The PDK used here is ASAP7 with modified .lib files: the timing, capacitance and power values were changed, while the .lef, .gds and wire RC files are unchanged. All results below are for the modified .lib, and differ from what the original PDK gives.

### src/rtl/pedestrian_signal.sv
// Pedestrian crossing signal slaved to the vehicle traffic-light controller.
// Grants WALK on red entry when requested, then flashes DON'T-WALK.
module pedestrian_signal #(
    parameter int WALK_TIME  = 8,
    parameter int FLASH_TIME = 6
) (
    input  logic       clk,
    input  logic       rst,
    input  logic [3:0] light,
    input  logic       ped_btn,
    output logic       walk,
    output logic       dont_walk,
    output logic       ped_wait,
    output logic [3:0] walk_count,
    output logic       fault
);

    typedef enum logic [1:0] {
        ST_STOP  = 2'd0,
        ST_WALK  = 2'd1,
        ST_FLASH = 2'd2,
        ST_FAULT = 2'd3
    } state_e;

    localparam logic [3:0] RED       = 4'd1;
    localparam logic [3:0] WALK_LOAD  = 4'(WALK_TIME - 1);
    localparam logic [3:0] FLASH_LOAD = 4'(FLASH_TIME - 1);

    state_e     state_q, state_d;
    logic [3:0] cnt_q, cnt_d;
    logic       req_q, req_d;
    logic [3:0] prev_light_q;

    logic       walk_q, walk_d;
    logic       dont_walk_q, dont_walk_d;
    logic [3:0] walk_count_q, walk_count_d;
    logic       fault_q, fault_d;

    logic       one_hot;
    logic       red_entry;

    assign one_hot   = (light == 4'd1) || (light == 4'd2) ||
                       (light == 4'd4) || (light == 4'd8);
    assign red_entry = (light == RED) && (prev_light_q != RED);

    // State, counter, request latch, previous light and registered outputs
    always_ff @(posedge clk or negedge rst) begin
        if (!rst) begin
            state_q      <= ST_STOP;
            cnt_q        <= 4'd0;
            req_q        <= 1'b0;
            prev_light_q <= RED;
            walk_q       <= 1'b0;
            dont_walk_q  <= 1'b1;
            walk_count_q <= 4'd0;
            fault_q      <= 1'b0;
        end else begin
            state_q      <= state_d;
            cnt_q        <= cnt_d;
            req_q        <= req_d;
            prev_light_q <= light;
            walk_q       <= walk_d;
            dont_walk_q  <= dont_walk_d;
            walk_count_q <= walk_count_d;
            fault_q      <= fault_d;
        end
    end

    // Next state: fault beats abort beats expiry beats request/red entry
    always_comb begin
        state_d = state_q;
        cnt_d   = cnt_q;
        req_d   = req_q;
        if (!one_hot) begin
            state_d = ST_FAULT;
            cnt_d   = 4'd0;
            req_d   = 1'b0;
        end else begin
            case (state_q)
                ST_STOP: begin
                    if (red_entry && (req_q || ped_btn)) begin
                        state_d = ST_WALK;
                        cnt_d   = WALK_LOAD;
                        req_d   = 1'b0;
                    end else if (ped_btn) begin
                        req_d = 1'b1;
                    end
                end
                ST_WALK: begin
                    if (light != RED) begin
                        state_d = ST_STOP;
                        cnt_d   = 4'd0;
                    end else if (cnt_q == 4'd0) begin
                        state_d = ST_FLASH;
                        cnt_d   = FLASH_LOAD;
                    end else begin
                        cnt_d = cnt_q - 4'd1;
                    end
                end
                ST_FLASH: begin
                    if (light != RED || cnt_q == 4'd0) begin
                        state_d = ST_STOP;
                        cnt_d   = 4'd0;
                    end else begin
                        cnt_d = cnt_q - 4'd1;
                    end
                end
                default: begin
                    state_d = ST_FAULT;
                    cnt_d   = 4'd0;
                end
            endcase
        end
    end

    // Lamp decode from the next state so the lamps are registered
    always_comb begin
        walk_d       = 1'b0;
        dont_walk_d  = 1'b1;
        walk_count_d = 4'd0;
        fault_d      = 1'b0;
        case (state_d)
            ST_WALK: begin
                walk_d       = 1'b1;
                dont_walk_d  = 1'b0;
                walk_count_d = cnt_d;
            end
            ST_FLASH: begin
                dont_walk_d  = cnt_d[0];
                walk_count_d = cnt_d;
            end
            ST_FAULT: begin
                fault_d = 1'b1;
            end
            default: begin
                dont_walk_d = 1'b1;
            end
        endcase
    end

    assign walk       = walk_q;
    assign dont_walk  = dont_walk_q;
    assign ped_wait   = req_q;
    assign walk_count = walk_count_q;
    assign fault      = fault_q;

endmodule
### config.mk
export PLATFORM = asap7
export DESIGN_NAME = pedestrian_signal
export DESIGN_NICKNAME = d
export VERILOG_FILES = /design/src/rtl/pedestrian_signal.sv
export SDC_FILE = /design/constraint.sdc
export NUM_CORES = 1
export LEC_CHECK = 0
export ABC_AREA = 1
export ABC_CLOCK_PERIOD_IN_PS = 590
export BUFFER_PORTS_ARGS = -buffer_cell BUFx4_ASAP7_75t_R
export CAP_MARGIN = 15
export CORE_UTILIZATION = 30
export CORNER = TC
export DETAILED_ROUTE_END_ITERATION = 12
export PLACE_DENSITY = 0.58
export SLEW_MARGIN = 20
export SYNTH_ARGS = -nofsm -noshare
export SYNTH_HDL_FRONTEND = slang
export SYNTH_SLANG_ARGS = --single-unit
export TC_NLDM_LIB_FILES = /design/modified/asap7sc7p5t_AO_RVT_TT_nldm_211120.lib /design/modified/asap7sc7p5t_INVBUF_RVT_TT_nldm_220122.lib /design/modified/asap7sc7p5t_OA_RVT_TT_nldm_211120.lib /design/modified/asap7sc7p5t_SIMPLE_RVT_TT_nldm_211120.lib /design/modified/asap7sc7p5t_SEQ_RVT_TT_nldm_220123.lib
### constraint.sdc
# times in ps, capacitances in fF
create_clock -name clk -period 590 [get_ports clk]
set_input_delay 59 -clock clk [delete_from_list [all_inputs] [get_ports clk]]
set_output_delay 59 -clock clk [all_outputs]
set_load 1 [all_outputs]
### asap7_excerpts/config.mk
# Some lines of asap7/config.mk
# A value set with ?= is a default, which the design's own settings replace.
export DONT_USE_CELLS          = *x1p*_ASAP7* *xp*_ASAP7*
export DONT_USE_CELLS          += SDF* ICG*
export IO_PLACER_H             ?= M4
export IO_PLACER_V             ?= M5
export PLACE_DENSITY ?= 0.60
export MIN_ROUTING_LAYER       ?= M2
export MIN_CLK_ROUTING_LAYER   ?= M4
export MAX_ROUTING_LAYER       ?= M7
### asap7_excerpts/tech.lef
# Some lines of asap7/lef/asap7_tech_1x_201209.lef
LAYER M1
  TYPE ROUTING ;
  DIRECTION VERTICAL ;
  PITCH 0.036 ;
  WIDTH 0.018 ;
END M1
LAYER M2
  TYPE ROUTING ;
  DIRECTION HORIZONTAL ;
  WIDTH 0.018 ;
  PITCH 0.045 0.036 ;
END M2
LAYER M3
  TYPE ROUTING ;
  DIRECTION VERTICAL ;
  PITCH 0.036 ;
  WIDTH 0.018 ;
END M3
LAYER M4
  TYPE ROUTING ;
  DIRECTION HORIZONTAL ;
  PITCH 0.048 ;
  WIDTH 0.024 ;
END M4
LAYER M5
  TYPE ROUTING ;
  DIRECTION VERTICAL ;
  PITCH 0.048 ;
  WIDTH 0.024 ;
END M5
LAYER M6
  TYPE ROUTING ;
  DIRECTION HORIZONTAL ;
  PITCH 0.064 ;
  WIDTH 0.032 ;
END M6
LAYER M7
  TYPE ROUTING ;
  DIRECTION VERTICAL ;
  PITCH 0.064 ;
  WIDTH 0.032 ;
  TYPE ROUTING ;
  DIRECTION VERTICAL ;
END M7
# Some lines of asap7/lef/asap7sc7p5t_28_R_1x_220121a.lef
SITE asap7sc7p5t
  CLASS CORE ;
  SIZE 0.054 BY 0.270 ;
END asap7sc7p5t
### asap7_excerpts/setRC.tcl
# Some lines of asap7/setRC.tcl
# Resistance in kohm and capacitance in fF, per um of wire. Final timing uses extracted values instead.
set_layer_rc -layer M2 -resistance 4.62311E-02 -capacitance 1.84542E-01
set_layer_rc -layer M3 -resistance 3.63251E-02 -capacitance 1.53955E-01
set_layer_rc -layer M4 -resistance 2.03083E-02 -capacitance 1.89434E-01
set_layer_rc -layer M5 -resistance 1.93005E-02 -capacitance 1.71593E-01
set_layer_rc -layer M6 -resistance 1.18619E-02 -capacitance 1.76146E-01
set_layer_rc -layer M7 -resistance 1.25311E-02 -capacitance 1.47030E-01
set_wire_rc -signal -resistance 3.23151E-02 -capacitance 1.73323E-01
set_wire_rc -clock -resistance 5.13971E-02 -capacitance 1.44549E-01
### asap7_excerpts/modified/cells.lib
/* modified .lib: these are not the original PDK's values */
/* Excerpt of the modified library that the flow read. It holds, for a selection of cell families,
   the type with the most total area after synthesis of run 1. Some cells of the worst setup path
   after layout of run 1 are included. Delay tables are given for some arcs of that path, cut to the
   rows and columns near its slews and loads. Further tables are examples, with their first few
   index points only. All files have the units and conditions of the first. Everything else is left
   out. */
/* /design/modified/asap7sc7p5t_AO_RVT_TT_nldm_211120.lib (modified) */
library (asap7sc7p5t_AO_RVT_TT_nldm_211120) {
  delay_model : table_lookup;
  capacitive_load_unit (1,ff);
  leakage_power_unit : "1pW";
  time_unit : "1ps";
  voltage_unit : "1V";
  input_threshold_pct_fall : 50;
  input_threshold_pct_rise : 50;
  nom_voltage : 0.7;
  output_threshold_pct_fall : 50;
  output_threshold_pct_rise : 50;
  slew_lower_threshold_pct_fall : 10;
  slew_lower_threshold_pct_rise : 10;
  slew_upper_threshold_pct_fall : 90;
  slew_upper_threshold_pct_rise : 90;
  lu_table_template (delay_template_7x7_x1) {
    variable_1 : input_net_transition;
    variable_2 : total_output_net_capacitance;
  }
  cell (AOI21x1_ASAP7_75t_R) {
    area : 0.11664;
    leakage_power () {
      value : 156.16;
    }
    pin (Y) {
      direction : output;
      function : "(!A1 * !B) + (!A2 * !B)";
      timing () {
        related_pin : "A1";
        timing_sense : negative_unate;
        timing_type : combinational;
        cell_rise (delay_template_7x7_x1) {
          index_1 ("5, 10");
          index_2 ("0.36, 0.72");
          values ( \
            "12.007, 14.2525", \
            "13.8398, 16.0639" \
          );
        }
      }
    }
    pin (A1) {
      direction : input;
      capacitance : 1.13477;
      rise_capacitance : 1.12081;
      fall_capacitance : 1.13477;
    }
    pin (A2) {
      direction : input;
      capacitance : 0.982555;
      rise_capacitance : 0.982555;
      fall_capacitance : 0.981714;
    }
    pin (B) {
      direction : input;
      capacitance : 1.15706;
      rise_capacitance : 1.15706;
      fall_capacitance : 1.15505;
    }
  }
}
/* /design/modified/asap7sc7p5t_INVBUF_RVT_TT_nldm_220122.lib (modified) */
library (asap7sc7p5t_INVBUF_RVT_TT_nldm_211120) {
  lu_table_template (delay_template_7x7_x1) {
    variable_1 : input_net_transition;
    variable_2 : total_output_net_capacitance;
  }
  power_lut_template (power_template_7x7_x1) {
    variable_1 : input_transition_time;
    variable_2 : total_output_net_capacitance;
  }
  cell (INVx1_ASAP7_75t_R) {
    area : 0.04374;
    leakage_power () {
      value : 33.2532;
    }
    pin (Y) {
      direction : output;
      function : "!A";
      internal_power () {
        related_pin : "A";
        rise_power (power_template_7x7_x1) {
          index_1 ("5, 10, 20");
          index_2 ("0.72, 1.44");
          values ( \
            "0.106987, 0.109786", \
            "0.102289, 0.104929", \
            "0.100641, 0.102311" \
          );
        }
      }
    }
    pin (A) {
      direction : input;
      capacitance : 0.905095;
      rise_capacitance : 0.905095;
      fall_capacitance : 0.904685;
    }
  }
  cell (INVx2_ASAP7_75t_R) {
    area : 0.05832;
    pin (Y) {
      direction : output;
      function : "!A";
      timing () {
        related_pin : "A";
        timing_sense : negative_unate;
        timing_type : combinational;
        cell_fall (delay_template_7x7_x1) {
          index_1 ("40, 80, 160");
          index_2 ("1.44, 2.88, 5.76");
          values ( \
            "16.6317, 22.8026, 31.9856", \
            "21.7, 30.2361, 43.0855", \
            "27.9746, 39.7812, 57.2987" \
          );
        }
      }
    }
    pin (A) {
      direction : input;
      capacitance : 1.7415;
      rise_capacitance : 1.7415;
      fall_capacitance : 1.73975;
    }
  }
  cell (INVx3_ASAP7_75t_R) {
    area : 0.0729;
    pin (Y) {
      direction : output;
      function : "!A";
      timing () {
        related_pin : "A";
        timing_sense : negative_unate;
        timing_type : combinational;
        cell_rise (delay_template_7x7_x1) {
          index_1 ("40, 80, 160");
          index_2 ("2.88, 5.76");
          values ( \
            "22.5489, 30.6298", \
            "30.4878, 41.5931", \
            "41.1414, 56.7608" \
          );
        }
      }
    }
    pin (A) {
      direction : input;
      capacitance : 2.57962;
      rise_capacitance : 2.57798;
      fall_capacitance : 2.57962;
    }
  }
}
/* /design/modified/asap7sc7p5t_OA_RVT_TT_nldm_211120.lib (modified) */
library (asap7sc7p5t_OA_RVT_TT_nldm_211120) {
  lu_table_template (delay_template_7x7_x1) {
    variable_1 : input_net_transition;
    variable_2 : total_output_net_capacitance;
  }
  cell (OAI21x1_ASAP7_75t_R) {
    area : 0.11664;
    leakage_power () {
      value : 155.494;
    }
    pin (Y) {
      direction : output;
      function : "(!A1 * !A2) + (!B)";
      timing () {
        related_pin : "A1";
        timing_sense : negative_unate;
        timing_type : combinational;
        cell_rise (delay_template_7x7_x1) {
          index_1 ("5, 10");
          index_2 ("0.72, 1.44, 2.88");
          values ( \
            "17.7704, 22.672, 32.4", \
            "20.3796, 25.3304, 35.1198" \
          );
        }
      }
    }
    pin (A1) {
      direction : input;
      capacitance : 1.54624;
      rise_capacitance : 1.54624;
      fall_capacitance : 1.5249;
    }
    pin (A2) {
      direction : input;
      capacitance : 1.32397;
      rise_capacitance : 1.32397;
      fall_capacitance : 1.32387;
    }
    pin (B) {
      direction : input;
      capacitance : 1.73846;
      rise_capacitance : 1.73548;
      fall_capacitance : 1.73846;
    }
  }
}
/* /design/modified/asap7sc7p5t_SIMPLE_RVT_TT_nldm_211120.lib (modified) */
library (asap7sc7p5t_SIMPLE_RVT_TT_nldm_211120) {
  lu_table_template (delay_template_7x7_x1) {
    variable_1 : input_net_transition;
    variable_2 : total_output_net_capacitance;
  }
  power_lut_template (power_template_7x7_x1) {
    variable_1 : input_transition_time;
    variable_2 : total_output_net_capacitance;
  }
  cell (AND2x4_ASAP7_75t_R) {
    area : 0.1458;
    leakage_power () {
      value : 200.714;
    }
    pin (Y) {
      direction : output;
      function : "(A * B)";
      timing () {
        related_pin : "B";
        timing_sense : positive_unate;
        timing_type : combinational;
        cell_rise (delay_template_7x7_x1) {
          index_1 ("20, 40, 80");
          index_2 ("2.88, 5.76");
          values ( \
            "39.9748, 46.0814", \
            "48.3461, 54.6056", \
            "59.4652, 65.7866" \
          );
        }
      }
    }
    pin (A) {
      direction : input;
      capacitance : 1.42172;
      rise_capacitance : 1.42172;
      fall_capacitance : 1.39019;
    }
    pin (B) {
      direction : input;
      capacitance : 1.37112;
      rise_capacitance : 1.36978;
      fall_capacitance : 1.37112;
    }
  }
  cell (NAND2x1_ASAP7_75t_R) {
    area : 0.08748;
    leakage_power () {
      value : 77.5502;
    }
    pin (Y) {
      direction : output;
      function : "(!A) + (!B)";
      timing () {
        related_pin : "B";
        timing_sense : negative_unate;
        timing_type : combinational;
        cell_rise (delay_template_7x7_x1) {
          index_1 ("80, 160");
          index_2 ("1.44, 2.88, 5.76");
          values ( \
            "37.4497, 49.6369, 68.1766", \
            "51.5955, 68.3473, 94.0857" \
          );
        }
        cell_fall (delay_template_7x7_x1) {
          index_1 ("20, 40, 80");
          index_2 ("2.88, 5.76, 11.52");
          values ( \
            "21.6498, 31.7024, 51.7016", \
            "28.2639, 39.9607, 60.1887", \
            "36.6249, 52.5223, 76.6259" \
          );
        }
      }
      internal_power () {
        related_pin : "B";
        rise_power (power_template_7x7_x1) {
          index_1 ("5, 10, 20");
          index_2 ("0.72, 1.44, 2.88");
          values ( \
            "0.16675, 0.173383, 0.178755", \
            "0.16019, 0.165387, 0.171398", \
            "0.1537, 0.157654, 0.163644" \
          );
        }
      }
    }
    pin (A) {
      direction : input;
      capacitance : 1.37635;
      rise_capacitance : 1.37635;
      fall_capacitance : 1.32602;
    }
    pin (B) {
      direction : input;
      capacitance : 1.37656;
      rise_capacitance : 1.37449;
      fall_capacitance : 1.37656;
    }
  }
  cell (NOR2x1_ASAP7_75t_R) {
    area : 0.08748;
    leakage_power () {
      value : 106.682;
    }
    pin (Y) {
      direction : output;
      function : "(!A * !B)";
    }
    pin (A) {
      direction : input;
      capacitance : 1.41192;
      rise_capacitance : 1.35888;
      fall_capacitance : 1.41192;
    }
    pin (B) {
      direction : input;
      capacitance : 1.43422;
      rise_capacitance : 1.43422;
      fall_capacitance : 1.43074;
    }
  }
  cell (NOR2x2_ASAP7_75t_R) {
    area : 0.1458;
    pin (Y) {
      direction : output;
      function : "(!A * !B)";
      timing () {
        related_pin : "A";
        timing_sense : negative_unate;
        timing_type : combinational;
        cell_fall (delay_template_7x7_x1) {
          index_1 ("40, 80, 160");
          index_2 ("2.88, 5.76");
          values ( \
            "25.8542, 33.0327", \
            "34.5305, 44.5282", \
            "46.8787, 60.3418" \
          );
        }
      }
    }
    pin (A) {
      direction : input;
      capacitance : 2.72241;
      rise_capacitance : 2.62632;
      fall_capacitance : 2.72241;
    }
    pin (B) {
      direction : input;
      capacitance : 2.89167;
      rise_capacitance : 2.89167;
      fall_capacitance : 2.88136;
    }
  }
  cell (OR2x2_ASAP7_75t_R) {
    area : 0.08748;
    leakage_power () {
      value : 180.223;
    }
    pin (Y) {
      direction : output;
      function : "(A) + (B)";
      timing () {
        related_pin : "A";
        timing_sense : positive_unate;
        timing_type : combinational;
        cell_rise (delay_template_7x7_x1) {
          index_1 ("5, 10");
          index_2 ("1.44, 2.88, 5.76");
          values ( \
            "33.2684, 39.3346, 50.1864", \
            "36.4405, 42.5354, 53.3922" \
          );
        }
      }
    }
    pin (A) {
      direction : input;
      capacitance : 0.755008;
      rise_capacitance : 0.738232;
      fall_capacitance : 0.755008;
    }
    pin (B) {
      direction : input;
      capacitance : 0.775938;
      rise_capacitance : 0.775938;
      fall_capacitance : 0.774143;
    }
  }
  cell (TIEHIx1_ASAP7_75t_R) {
    area : 0.04374;
    leakage_power () {
      value : 0.701466;
    }
    pin (H) {
      direction : output;
      function : "1";
    }
  }
  cell (XNOR2x2_ASAP7_75t_R) {
    area : 0.16038;
    leakage_power () {
      value : 205.787;
    }
    pin (Y) {
      direction : output;
      function : "(A * B) + (!A * !B)";
      timing () {
        related_pin : "A";
        timing_sense : positive_unate;
        timing_type : combinational;
        when : "B";
        cell_rise (delay_template_7x7_x1) {
          index_1 ("5, 10, 20");
          index_2 ("1.44, 2.88, 5.76");
          values ( \
            "27.2598, 31.8603, 39.7608", \
            "28.6971, 33.297, 41.199", \
            "31.4956, 36.0803, 43.9529" \
          );
        }
      }
    }
    pin (A) {
      direction : input;
      capacitance : 1.01156;
      rise_capacitance : 1.00713;
      fall_capacitance : 1.01156;
    }
    pin (B) {
      direction : input;
      capacitance : 0.977962;
      rise_capacitance : 0.977962;
      fall_capacitance : 0.869201;
    }
  }
}
/* /design/modified/asap7sc7p5t_SEQ_RVT_TT_nldm_220123.lib (modified) */
library (asap7sc7p5t_SEQ_RVT_TT_nldm_220123) {
  lu_table_template (delay_template_7x7) {
    variable_1 : input_net_transition;
    variable_2 : total_output_net_capacitance;
  }
  power_lut_template (passive_power_template_7x1) {
    variable_1 : input_transition_time;
  }
  cell (DFFASRHQNx1_ASAP7_75t_R) {
    area : 0.37908;
    leakage_power () {
      value : 343.38;
    }
    pin (QN) {
      direction : output;
      function : "IQN";
      timing () {
        related_pin : "CLK";
        timing_sense : non_unate;
        timing_type : rising_edge;
        cell_fall (delay_template_7x7) {
          index_1 ("40, 80");
          index_2 ("2.88, 5.76");
          values ( \
            "141.912, 166.365", \
            "156.874, 181.334" \
          );
        }
      }
    }
    pin (CLK) {
      direction : input;
      capacitance : 0.68972;
      rise_capacitance : 0.68972;
      fall_capacitance : 0.687033;
      internal_power () {
        when : "(!D * !RESETN * !SETN * !QN)";
        rise_power (passive_power_template_7x1) {
          index_1 ("5, 10");
          values ( \
            "0.173559, 0.17167" \
          );
        }
      }
    }
    pin (D) {
      direction : input;
      capacitance : 0.836902;
      rise_capacitance : 0.836902;
      fall_capacitance : 0.832545;
    }
    pin (RESETN) {
      direction : input;
      capacitance : 1.10229;
      rise_capacitance : 1.10229;
      fall_capacitance : 1.09861;
    }
    pin (SETN) {
      direction : input;
      capacitance : 1.60838;
      rise_capacitance : 1.60509;
      fall_capacitance : 1.60838;
    }
    ff (IQN,IQNN) {
      clear : "!SETN";
      clocked_on : "CLK";
      next_state : "!D";
      preset : "!RESETN";
    }
  }
}
(results with the modified .lib)
## The excerpt's cells in the synthesized netlist of run 1

Instances and area:

| library cell | count | area of all instances (sq um) |
|---|---|---|
| DFFASRHQNx1 | 18 | 6.823 |
| NAND2x1 | 13 | 1.137 |
| INVx1 | 24 | 1.050 |
| AOI21x1 | 7 | 0.816 |
| XNOR2x2 | 4 | 0.642 |
| AND2x4 | 4 | 0.583 |
| NOR2x1 | 5 | 0.437 |
| INVx2 | 5 | 0.292 |
| NOR2x2 | 2 | 0.292 |
| OAI21x1 | 2 | 0.233 |
| INVx3 | 2 | 0.146 |
| OR2x2 | 1 | 0.087 |
| TIEHIx1 | 1 | 0.044 |
| other types (5) | 17 | 1.997 |
| all cells | 105 | 14.580 |

## Worst setup path after layout of run 1, arc by arc

With extracted wires. A load is pins plus wire; the timer also models wire resistance, so a delay can differ from the table's value at that load.

| start of the path | value |
|---|---|
| path type | register to register |
| clock arrival at the launching flip-flop | 53.9 ps |

Arc by arc:

| library cell | arc | edges | input wire delay (ps) | input slew (ps) | fanout | output load (fF) | cell delay (ps) | arrival at the output (ps) |
|---|---|---|---|---|---|---|---|---|
| DFFASRHQNx1 | CLK->QN | rise->fall | 0.0 | 46.0 | 4 | 4.09 | 154.3 | 208.2 |
| NAND2x1 | B->Y | fall->rise | 0.2 | 86.5 | 2 | 2.87 | 50.9 | 259.3 |
| INVx2 | A->Y | rise->fall | 0.3 | 57.8 | 2 | 4.14 | 30.7 | 290.3 |
| NAND2x2 | A->Y | fall->rise | 0.3 | 37.0 | 3 | 5.07 | 35.7 | 326.3 |
| AND2x4 | B->Y | rise->rise | 0.4 | 41.6 | 2 | 3.35 | 49.7 | 376.4 |
| NAND2x1 | B->Y | rise->fall | 0.3 | 23.2 | 1 | 2.93 | 22.8 | 399.4 |
| NAND2x2 | B->Y | fall->rise | 0.2 | 32.4 | 3 | 4.66 | 30.0 | 429.7 |
| NOR2x2 | A->Y | rise->fall | 0.3 | 42.9 | 2 | 3.81 | 28.8 | 458.7 |
| INVx3 | A->Y | fall->rise | 0.3 | 41.9 | 3 | 4.54 | 27.5 | 486.4 |
| AND2x4 | B->Y | rise->rise | 0.5 | 33.0 | 1 | 0.93 | 41.2 | 528.1 |

| at the end point | value |
|---|---|
| data arrival time | 528.2 ps |
| required time | 622.3 ps |
| slack | 94.2 ps |

(results with the modified .lib)
==> results of run 1 <==
-- cell type report --
class | instances | area (um^2)
Clock buffer | 4 | 0.4228
Fill cell | 247 | 27.44
Inverter | 31 | 1.487
Multi-Input combinational cell | 55 | 6.226
Sequential cell | 18 | 6.823
Tap cell | 50 | 1.458
Tie cell | 18 | 0.7873
Timing Repair Buffer | 22 | 2.012
-- where the power goes --
part / switching [mW] / total, mW / internal (mW)
Clock: 0.0149 / 0.0240 / 0.00903
Combinational: 0.00600 / 0.00834 / 0.00233
Sequential: 0.000219 / 0.0158 / 0.0156
-- cells by family after synthesis --
group                     count (synthesis)  share of synthesized area
other                                     1                   0.003000
and+or+nand+nor                          37                     0.2810
xor gates and xnor gates                  4                    0.04400
DFF                                      18                     0.4680
AOI/OAI and AO/OA                        14                     0.1020
buffers and inverters                    31                     0.1020
-- metal layers --
layer	part of all wire	vias up	track usage	routed length (um)
M2	0.35	478	0.07092	74
M7	0	-	0	0
M6	0	0	0	0
M1	-	369	-	-
M3	0.55	24	0.08111	116
M4	0.024	16	0.005247	5
M5	0.071	0	0.02473	15
-- path summary, 6_finish.rpt --
check                      slack, ps              end      from  cells past startpoint
max reg2reg                       94    walk_count[1]  cnt_q[0]                      9
max                               94    walk_count[1]  cnt_q[0]                      9
min in group asynchronous         16        dont_walk       rst                      4
min reg2reg                      154    walk_count[3]  cnt_q[3]                      2
max in group asynchronous        488       state_q[0]       rst                      5
min                               12  prev_light_q[3]  light[3]                      2
-- critical path, stage by stage (launching register included) --
cell	delay, ps
DFFASRHQNx1	154
NAND2x1	51
INVx2	31
NAND2x2	36
AND2x4	50
NAND2x1	23
NAND2x2	30
NOR2x2	29
INVx3	27
AND2x4	41
-- sequential cells by signal, summed over array words and instances, names as in the netlist --
signal        cells
state_q           2
ped_wait          1
fault             1
cnt_q             4
walk_count        4
dont_walk         1
prev_light_q      4
walk              1
-- per-stage QoR --
stage | instances | power, mW | hold slack [ps] | area [um^2]
floorplan | 122 | 0.02143 | 10.46 | 15.32
global route | 198 | 0.04998 | 10.01 | 19.22
finish | 198 | 0.04812 | 12.03 | 19.22
global placement | 186 | 0.02399 | 52.75 | 18.21
CTS | 198 | 0.04852 | 11.39 | 19.22
detailed placement | 186 | 0.02406 | 53.13 | 18.21
-- cells in the mapped netlist, drive strengths merged --
| cell type | instances |
|---|---|
| AND2 | 6 |
| AND3 | 2 |
| AO21 | 5 |
| AOI21 | 7 |
| DFFASRHQN | 18 |
| INV | 31 |
| NAND2 | 18 |
| NAND3 | 3 |
| NOR2 | 7 |
| OAI21 | 2 |
| OR2 | 1 |
| TIEHI | 1 |
| XNOR2 | 4 |
==> run_results.csv, run 1 <==
group,metric,value,unit
outcome,status,"finished, final reports clean",
clock_network,cts_hold_buf,8,
timing,fin_ws,94.17,ps
yosys,synth.distinct_cells,18,
floorplanning,ios,15,
drt,wl_per_cell,1.071,um
timing,fin_skew,5.650,ps
drt,drc,0,
drt,drt_iter0_drc,9,
layout,n_antenna_cell,0,
yosys,syn_area_per_cell,0.1389,um^2
run,cap_violations,0,
floorplanning,row_count,25,
timing,min_period,495.8,ps
layout,most-common-layout-cells,"INVx1, DFFASRHQNx1, TIEHIx1",
clock_network,root_buffer,"BUFx2",
worst_hold_path,holdCritPathClass,"input pin to flip-flop",
clock_network,tritoncts,"done",
layout,area_delta_synth_final,31.80,%
grt,grt-ovfl-total,0,
pwr,peakVddDrop,930.2,uV
floorplanning,die_area,80.48,um^2
timing,tns,0,ps
clock_network,cts_buffer_depth,2,
clock_network,clock_latency,54,ps
worst_setup_path,critPathRequiredTime,622,ps
floorplanning,core_area,46.66,um^2
yosys,synth_top_area_share,0.4680,
clock_network,post-cts-setup-buffers,0,
yosys,synth_area_leaders,"DFFASRHQNx1, NAND2x1, INVx1",
yosys,synth_area_leader_cell,"DFFASRHQNx1",
yosys,netlist_instances,105,
placement,place.gp.congestion,0.4839,
placement,dpl_worst_slack,98.18,ps
clock_network,cts_buffers,3,
clock_network,clkTransAtPathRegs,46,ps
grt,grt_pass1_wl,372,um
drt,num_vias,887,
drt,firstDrtPassIters,2,
worst_setup_path,arrival,528,ps
clock_network,h-tree-depth,1,
timing,setup_viol,0,
layout,finalNetCount,156,
placement,hpwl,173.4,um
clock_network,cts_num_sinks,18,
timing,rsz0062_at_grt,"false",
drt,wl,212,um
yosys,yosys_warnings,1,
timing,slew_headroom,0.6613,
timing,slew_violations,0,
yosys,yosysSeqAreaShare,0.4680,
floorplanning,die_x,8.971,um
layout,final_common_cell,"INVx1",
worst_setup_path,endpoint_kind,"flip-flop",
timing,period_share,0.8404,
grt,grt_util_all_layers,0.03743,
floorplanning,initial_utilization,0.3125,
yosys,syn_area,14.58,um^2
clock_network,cts_resized,0,
timing,fmax,2017,MHz
layout,final_util,0.4119,
floorplanning,die-height,8.971,um
timing,timing_hold_violations_final,0,
worst_setup_path,critical_path_class,"flip-flop to flip-flop",
yosys,ys_ff_latch,18,
worst_setup_path,start_kind,"flip-flop",
grt,grt_pass1_vias,881,
drt,ant_nets,0,
placement,io_buffers,14,
drt,viasPerCell,4.480,
pwr,powerDensity,2504,nW/um^2
grt,grt_max_degree,17,
layout,drive_gt1_frac,0.3446,
timing,tightest_slew,108.4,ps
pwr,leakage,15.37,nW
worst_setup_path,crit_fanout,4,
No activity file was read; power rests on OpenSTA's default activity.
==> inputs of run 2 (changes only) <==
ABC_CLOCK_PERIOD_IN_PS = 471   (was 590)
clock period = 471 ps   (was 590 ps; I/O delays follow)
(results with the modified .lib)
==> run_results.csv, run 2 (same netlist as run 1, synthesis figures left out) <==
group,metric,value,unit
floorplanning,die_x,8.971,um
clock_network,root_buffer,"BUFx2",
clock_network,cts_num_sinks,18,
floorplanning,die-height,8.971,um
drt,viasPerCell,4.313,
drt,wl,226,um
drt,num_vias,897,
worst_setup_path,crit_family,"simple AND/OR/NAND/NOR gates",
placement,io_buffers,14,
worst_setup_path,critPathRequiredTime,503,ps
timing,tns,0,ps
timing,timing_hold_violations_final,0,
worst_setup_path,path_buf_inv,2,
worst_setup_path,arrival,490,ps
pwr,peakVddDrop,857.1,uV
floorplanning,row_count,25,
worst_setup_path,critPathSlowestCell,"DFFASRHQNx1",
drt,drc,0,
clock_network,h-tree-depth,1,
worst_setup_path,critical_path_class,"flip-flop to flip-flop",
timing,slew_headroom,0.6206,
timing,period_share,0.9721,
grt,grt_max_degree,19,
clock_network,cts_buffer_depth,2,
floorplanning,ios,15,
clock_network,cts_resized,0,
grt,grt_pass1_wl,390,um
floorplanning,core_area,46.66,um^2
clock_network,clkTransAtPathRegs,46,ps
timing,tightest_slew,121.4,ps
drt,ant_nets,0,
floorplanning,die_area,80.48,um^2
worst_setup_path,cpMostUsedCell,"NAND2x2",
pwr,leakage,17.64,nW
timing,rsz0062_at_grt,"false",
grt,grt_util_all_layers,0.03964,
timing,slew_violations,0,
placement,place.gp.congestion,0.4814,
worst_setup_path,crit_fanout,3,
layout,finalNetCount,166,
pwr,powerDensity,3020,nW/um^2
placement,hpwl,187.1,um
clock_network,cts_buffers,3,
timing,fin_skew,5.292,ps
outcome,status,"finished, final reports clean",
timing,setup_viol,0,
clock_network,tritoncts,"done",
clock_network,clock_latency,54,ps
drt,drt_iter0_drc,3,
pwr,power,0.06076,mW
worst_setup_path,path_cells,"NAND2x1 > INVx2 > NAND2x2 > AND2x4 > NAND2x2 > NAND2x2 > NOR2x2 > INVx3 > AND2x4",
grt,grt-ovfl-total,0,
worst_hold_path,holdCritPathClass,"input pin to asynchronous set/reset pin",
run,cap_violations,0,
layout,final_common_cell,"INVx1",
timing,fmax,2184,MHz
layout,n_antenna_cell,0,
worst_setup_path,start_kind,"flip-flop",
layout,drive_gt1_frac,0.3924,
grt,grt_pass1_vias,929,
worst_setup_path,max_stage_delay,137,ps
layout,most-common-layout-cells,"INVx1, DFFASRHQNx1, TIEHIx1",
timing,min_period,457.9,ps
floorplanning,initial_utilization,0.3125,
drt,wl_per_cell,1.087,um
drt,firstDrtPassIters,2,
layout,area_delta_synth_final,38.00,%
worst_setup_path,endpoint_kind,"flip-flop",
==> run 2: cell count changes in the layout (fill, tap and decap cells not counted) <==
cell / before / now
NAND2x2: 5 / 6
BUFx2: 11 / 13
NAND2x1: 13 / 12
BUFx3: 0 / 8
==> run 2: area by class of cell <==
class	instances	area [um^2]
Fill cell	246	26.54
Sequential cell	18	6.823
Multi-Input combinational cell	55	6.284
Timing Repair Buffer	32	2.858
Inverter	31	1.487
Tap cell	50	1.458
Tie cell	18	0.7873
Clock buffer	4	0.4228
==> run 2: what timing repair did <==
item / in CTS / in global routing
hold endpoints to repair: 22 / 0
hold buffers: 10 / 0
setup buffers: 0 / 2
setup endpoints to repair: 0 / 3
==> run 2: where the power goes <==
group,switching [mW],internal [mW]
Clock,0.0190,0.0113
Sequential,0.000280,0.0195
Combinational,0.00758,0.00306
Total,0.0268,0.0339
==> run 2: final timing paths <==
check                              start              end  slack [ps]  depth (start not counted)
worst max-delay path            cnt_q[1]    walk_count[1]          13                          9
worst min-delay path                 rst            fault           9                          3
min in group clk                light[1]  prev_light_q[1]          18                          3
max in group asynchronous            rst  prev_light_q[0]         363                          3
worst min register to register  cnt_q[3]    walk_count[3]         153                          3
worst max register to register  cnt_q[1]    walk_count[1]          13                          9
==> run 2: through the flow <==
stage / util / std cells / setup slack [ps] / area (um^2) / hold slack (ps)
after CTS: 0.4275 / 206 / 5.316 / 19.95 / 9.610
after global placement: 0.4028 / 192 / 18.01 / 18.79 / 40.98
final: 0.4313 / 208 / 13.12 / 20.12 / 9.065
after detailed placement: 0.4028 / 192 / 9.393 / 18.79 / 41.34
after floorplan: - / 122 / 3.007 / 15.38 / -1.435
after global routing: 0.4313 / 208 / 1.798 / 20.12 / 9.140
==> run 2: worst reg2reg max path: stages, from the launching register on <==
cell and delay, ps:
DFFASRHQNx1 137, NAND2x1 46, INVx2 27, NAND2x2 33, AND2x4 49, NAND2x2 18
NAND2x2 28, NOR2x2 29, INVx3 27, AND2x4 41
==> run 2: metal layers <==
metal  track usage  wire [um]  share of wire
M7               0          0              0
M6               0          0              0
M5         0.02527         16          0.071
M4        0.007870          7          0.031
M3         0.08918        125           0.55
M2         0.06993         76           0.34
==> inputs of run 3 (changes only) <==
HOLD_SLACK_MARGIN = 10.0   (was unset)
MAX_ROUTING_LAYER = M5   (was unset)
(results with the modified .lib)
==> run_results.csv, run 3 (same netlist as run 1, synthesis figures left out) <==
group,metric,value,unit
outcome,status,"finished, final reports clean",
drt,firstDrtPassIters,2,
clock_network,cts_num_sinks,18,
timing,tightest_slew,121.7,ps
timing,whs,17.43,ps
layout,multiInputGateArea,6.284,um^2
run,cap_violations,0,
timing,min_period,455.6,ps
worst_setup_path,cpMostUsedCell,"NAND2x2",
drt,wl_m4,8,um
floorplanning,initial_utilization,0.3125,
drt,ant_nets,0,
floorplanning,die_area,80.48,um^2
layout,register_area,6.823,um^2
grt,grt_pass1_vias,947,
worst_setup_path,path_cells,"NAND2x1 > INVx2 > NAND2x2 > AND2x4 > NAND2x2 > NAND2x2 > NOR2x2 > INVx3 > AND2x4",
pwr,leakage,18.21,nW
grt,grt_pass1_wl,400,um
timing,period_share,0.9673,
timing,slew_headroom,0.6197,
worst_setup_path,start_kind,"flip-flop",
grt,grt_util_all_layers,0.05283,
clock_network,clkTransAtPathRegs,46,ps
layout,drive_gt1_frac,0.4037,
worst_setup_path,critical_path_class,"flip-flop to flip-flop",
layout,most-common-layout-cells,"INVx1, DFFASRHQNx1, TIEHIx1",
placement,place.gp.congestion,0.5186,
clock_network,cts_buffers,3,
worst_hold_path,holdCritPathClass,"input pin to flip-flop",
floorplanning,die_x,8.971,um
timing,setup_viol,0,
placement,place_area,18.79,um^2
worst_setup_path,critPathSlowestCell,"DFFASRHQNx1",
floorplanning,ios,15,
clock_network,h-tree-depth,1,
timing,fmax,2195,MHz
drt,viasPerCell,4.422,
timing,tns,0,ps
layout,stdcell_area,20.37,um^2
clock_network,cts_buffer_depth,2,
drt,dr.max_layer_used,"M5",
pwr,peakVddDrop,939.6,uV
worst_setup_path,max_stage_delay,136,ps
timing,timing_hold_violations_final,0,
worst_setup_path,arrival,488,ps
floorplanning,row_count,25,
clock_network,clock_latency,54,ps
layout,finalNetCount,169,
worst_setup_path,crit_fanout,3,
placement,io_buffers,14,
grt,grt-ovfl-total,0,
drt,wl_per_cell,1.118,um
layout,area_delta_synth_final,39.70,%
drt,drt_iter0_drc,5,
drt,drc,0,
drt,m2_length,78,um
layout,n_antenna_cell,0,
worst_setup_path,rr_worst_depth,9,
drt,num_vias,933,
worst_hold_path,hold_path_depth,3,
timing,fin_skew,5.178,ps
clock_network,tritoncts,"done",
pwr,powerDensity,3006,nW/um^2
drt,wl_m3,133,um
timing,slew_violations,0,
grt,grt_max_degree,19,
worst_setup_path,critPathRequiredTime,504,ps
drt,wl,236,um
worst_setup_path,endpoint_kind,"flip-flop",
floorplanning,die-height,8.971,um
placement,hpwl,188.1,um
clock_network,root_buffer,"BUFx2",
floorplanning,core_area,46.66,um^2
layout,final_common_cell,"INVx1",
layout,nFillCells,255,
timing,rsz0062_at_grt,"false",
run 3: cell count changes in the layout (fill, tap and decap cells not counted):
cell and delta:
BUFx2 +1, BUFx3 +2
run 3: path summary, 6_finish.rpt:
check / startpoint / end / slack, ps
setup / recovery: cnt_q[1] / walk_count[1] / 15
max in group asynchronous: rst / prev_light_q[0] / 346
hold reg to reg: cnt_q[3] / walk_count[3] / 154
setup reg to reg: cnt_q[1] / walk_count[1] / 15
min in group asynchronous: rst / walk_count[2] / 26
hold / removal: light[2] / prev_light_q[2] / 17
run 3: repair_timing:
| action | CTS | global route |
|---|---|---|
| endpoints found under the hold margin | 22 | 0 |
| gates resized for setup | 0 | 0 |
| hold buffers | 11 | 0 |
| setup buffers | 0 | 4 |
| setup endpoints to repair | 0 | 3 |
run 3: stage by stage:
stage | worst slack, ps | util | power [mW] | std cells
detailed placement | 9.167 | 0.4028 | 0.03018 | 192
finish | 15.39 | 0.4366 | 0.06122 | 211
floorplan | 3.007 | - | 0.02683 | 122
global route | 2.634 | 0.4366 | 0.06320 | 211
CTS | 5.674 | 0.4291 | 0.06159 | 207
global placement | 17.88 | 0.4028 | 0.03005 | 192
run 3: cell type report:
class,instances,share of cell area
clock buffer,4,0.02076
inverter,31,0.07301
multi-input combinational,55,0.3085
sequential,18,0.3350
tap,50,0.07158
tie,18,0.03865
timing repair buffer,35,0.1525
run 3: metal layers:
| metal | vias to the layer above | track usage |
|---|---|---|
| M7 | - | - |
| M6 | 0 | - |
| M4 | 17 | 0.008395 |
| M3 | 24 | 0.09120 |
| M5 | 0 | 0.02473 |
| M2 | 497 | 0.07217 |
| M1 | 395 | - |
run 3: power breakdown:
group	switching (mW)	internal, mW
Sequential	0.000278	0.0195
Combinational	0.00764	0.00314
Clock	0.0193	0.0113
run 3: worst max-delay path, delay by kind of cell (launching register included):
family | cells | cell delay [ps]
simple gates | 7 | 239
flops | 1 | 136
buf+inv | 2 | 55
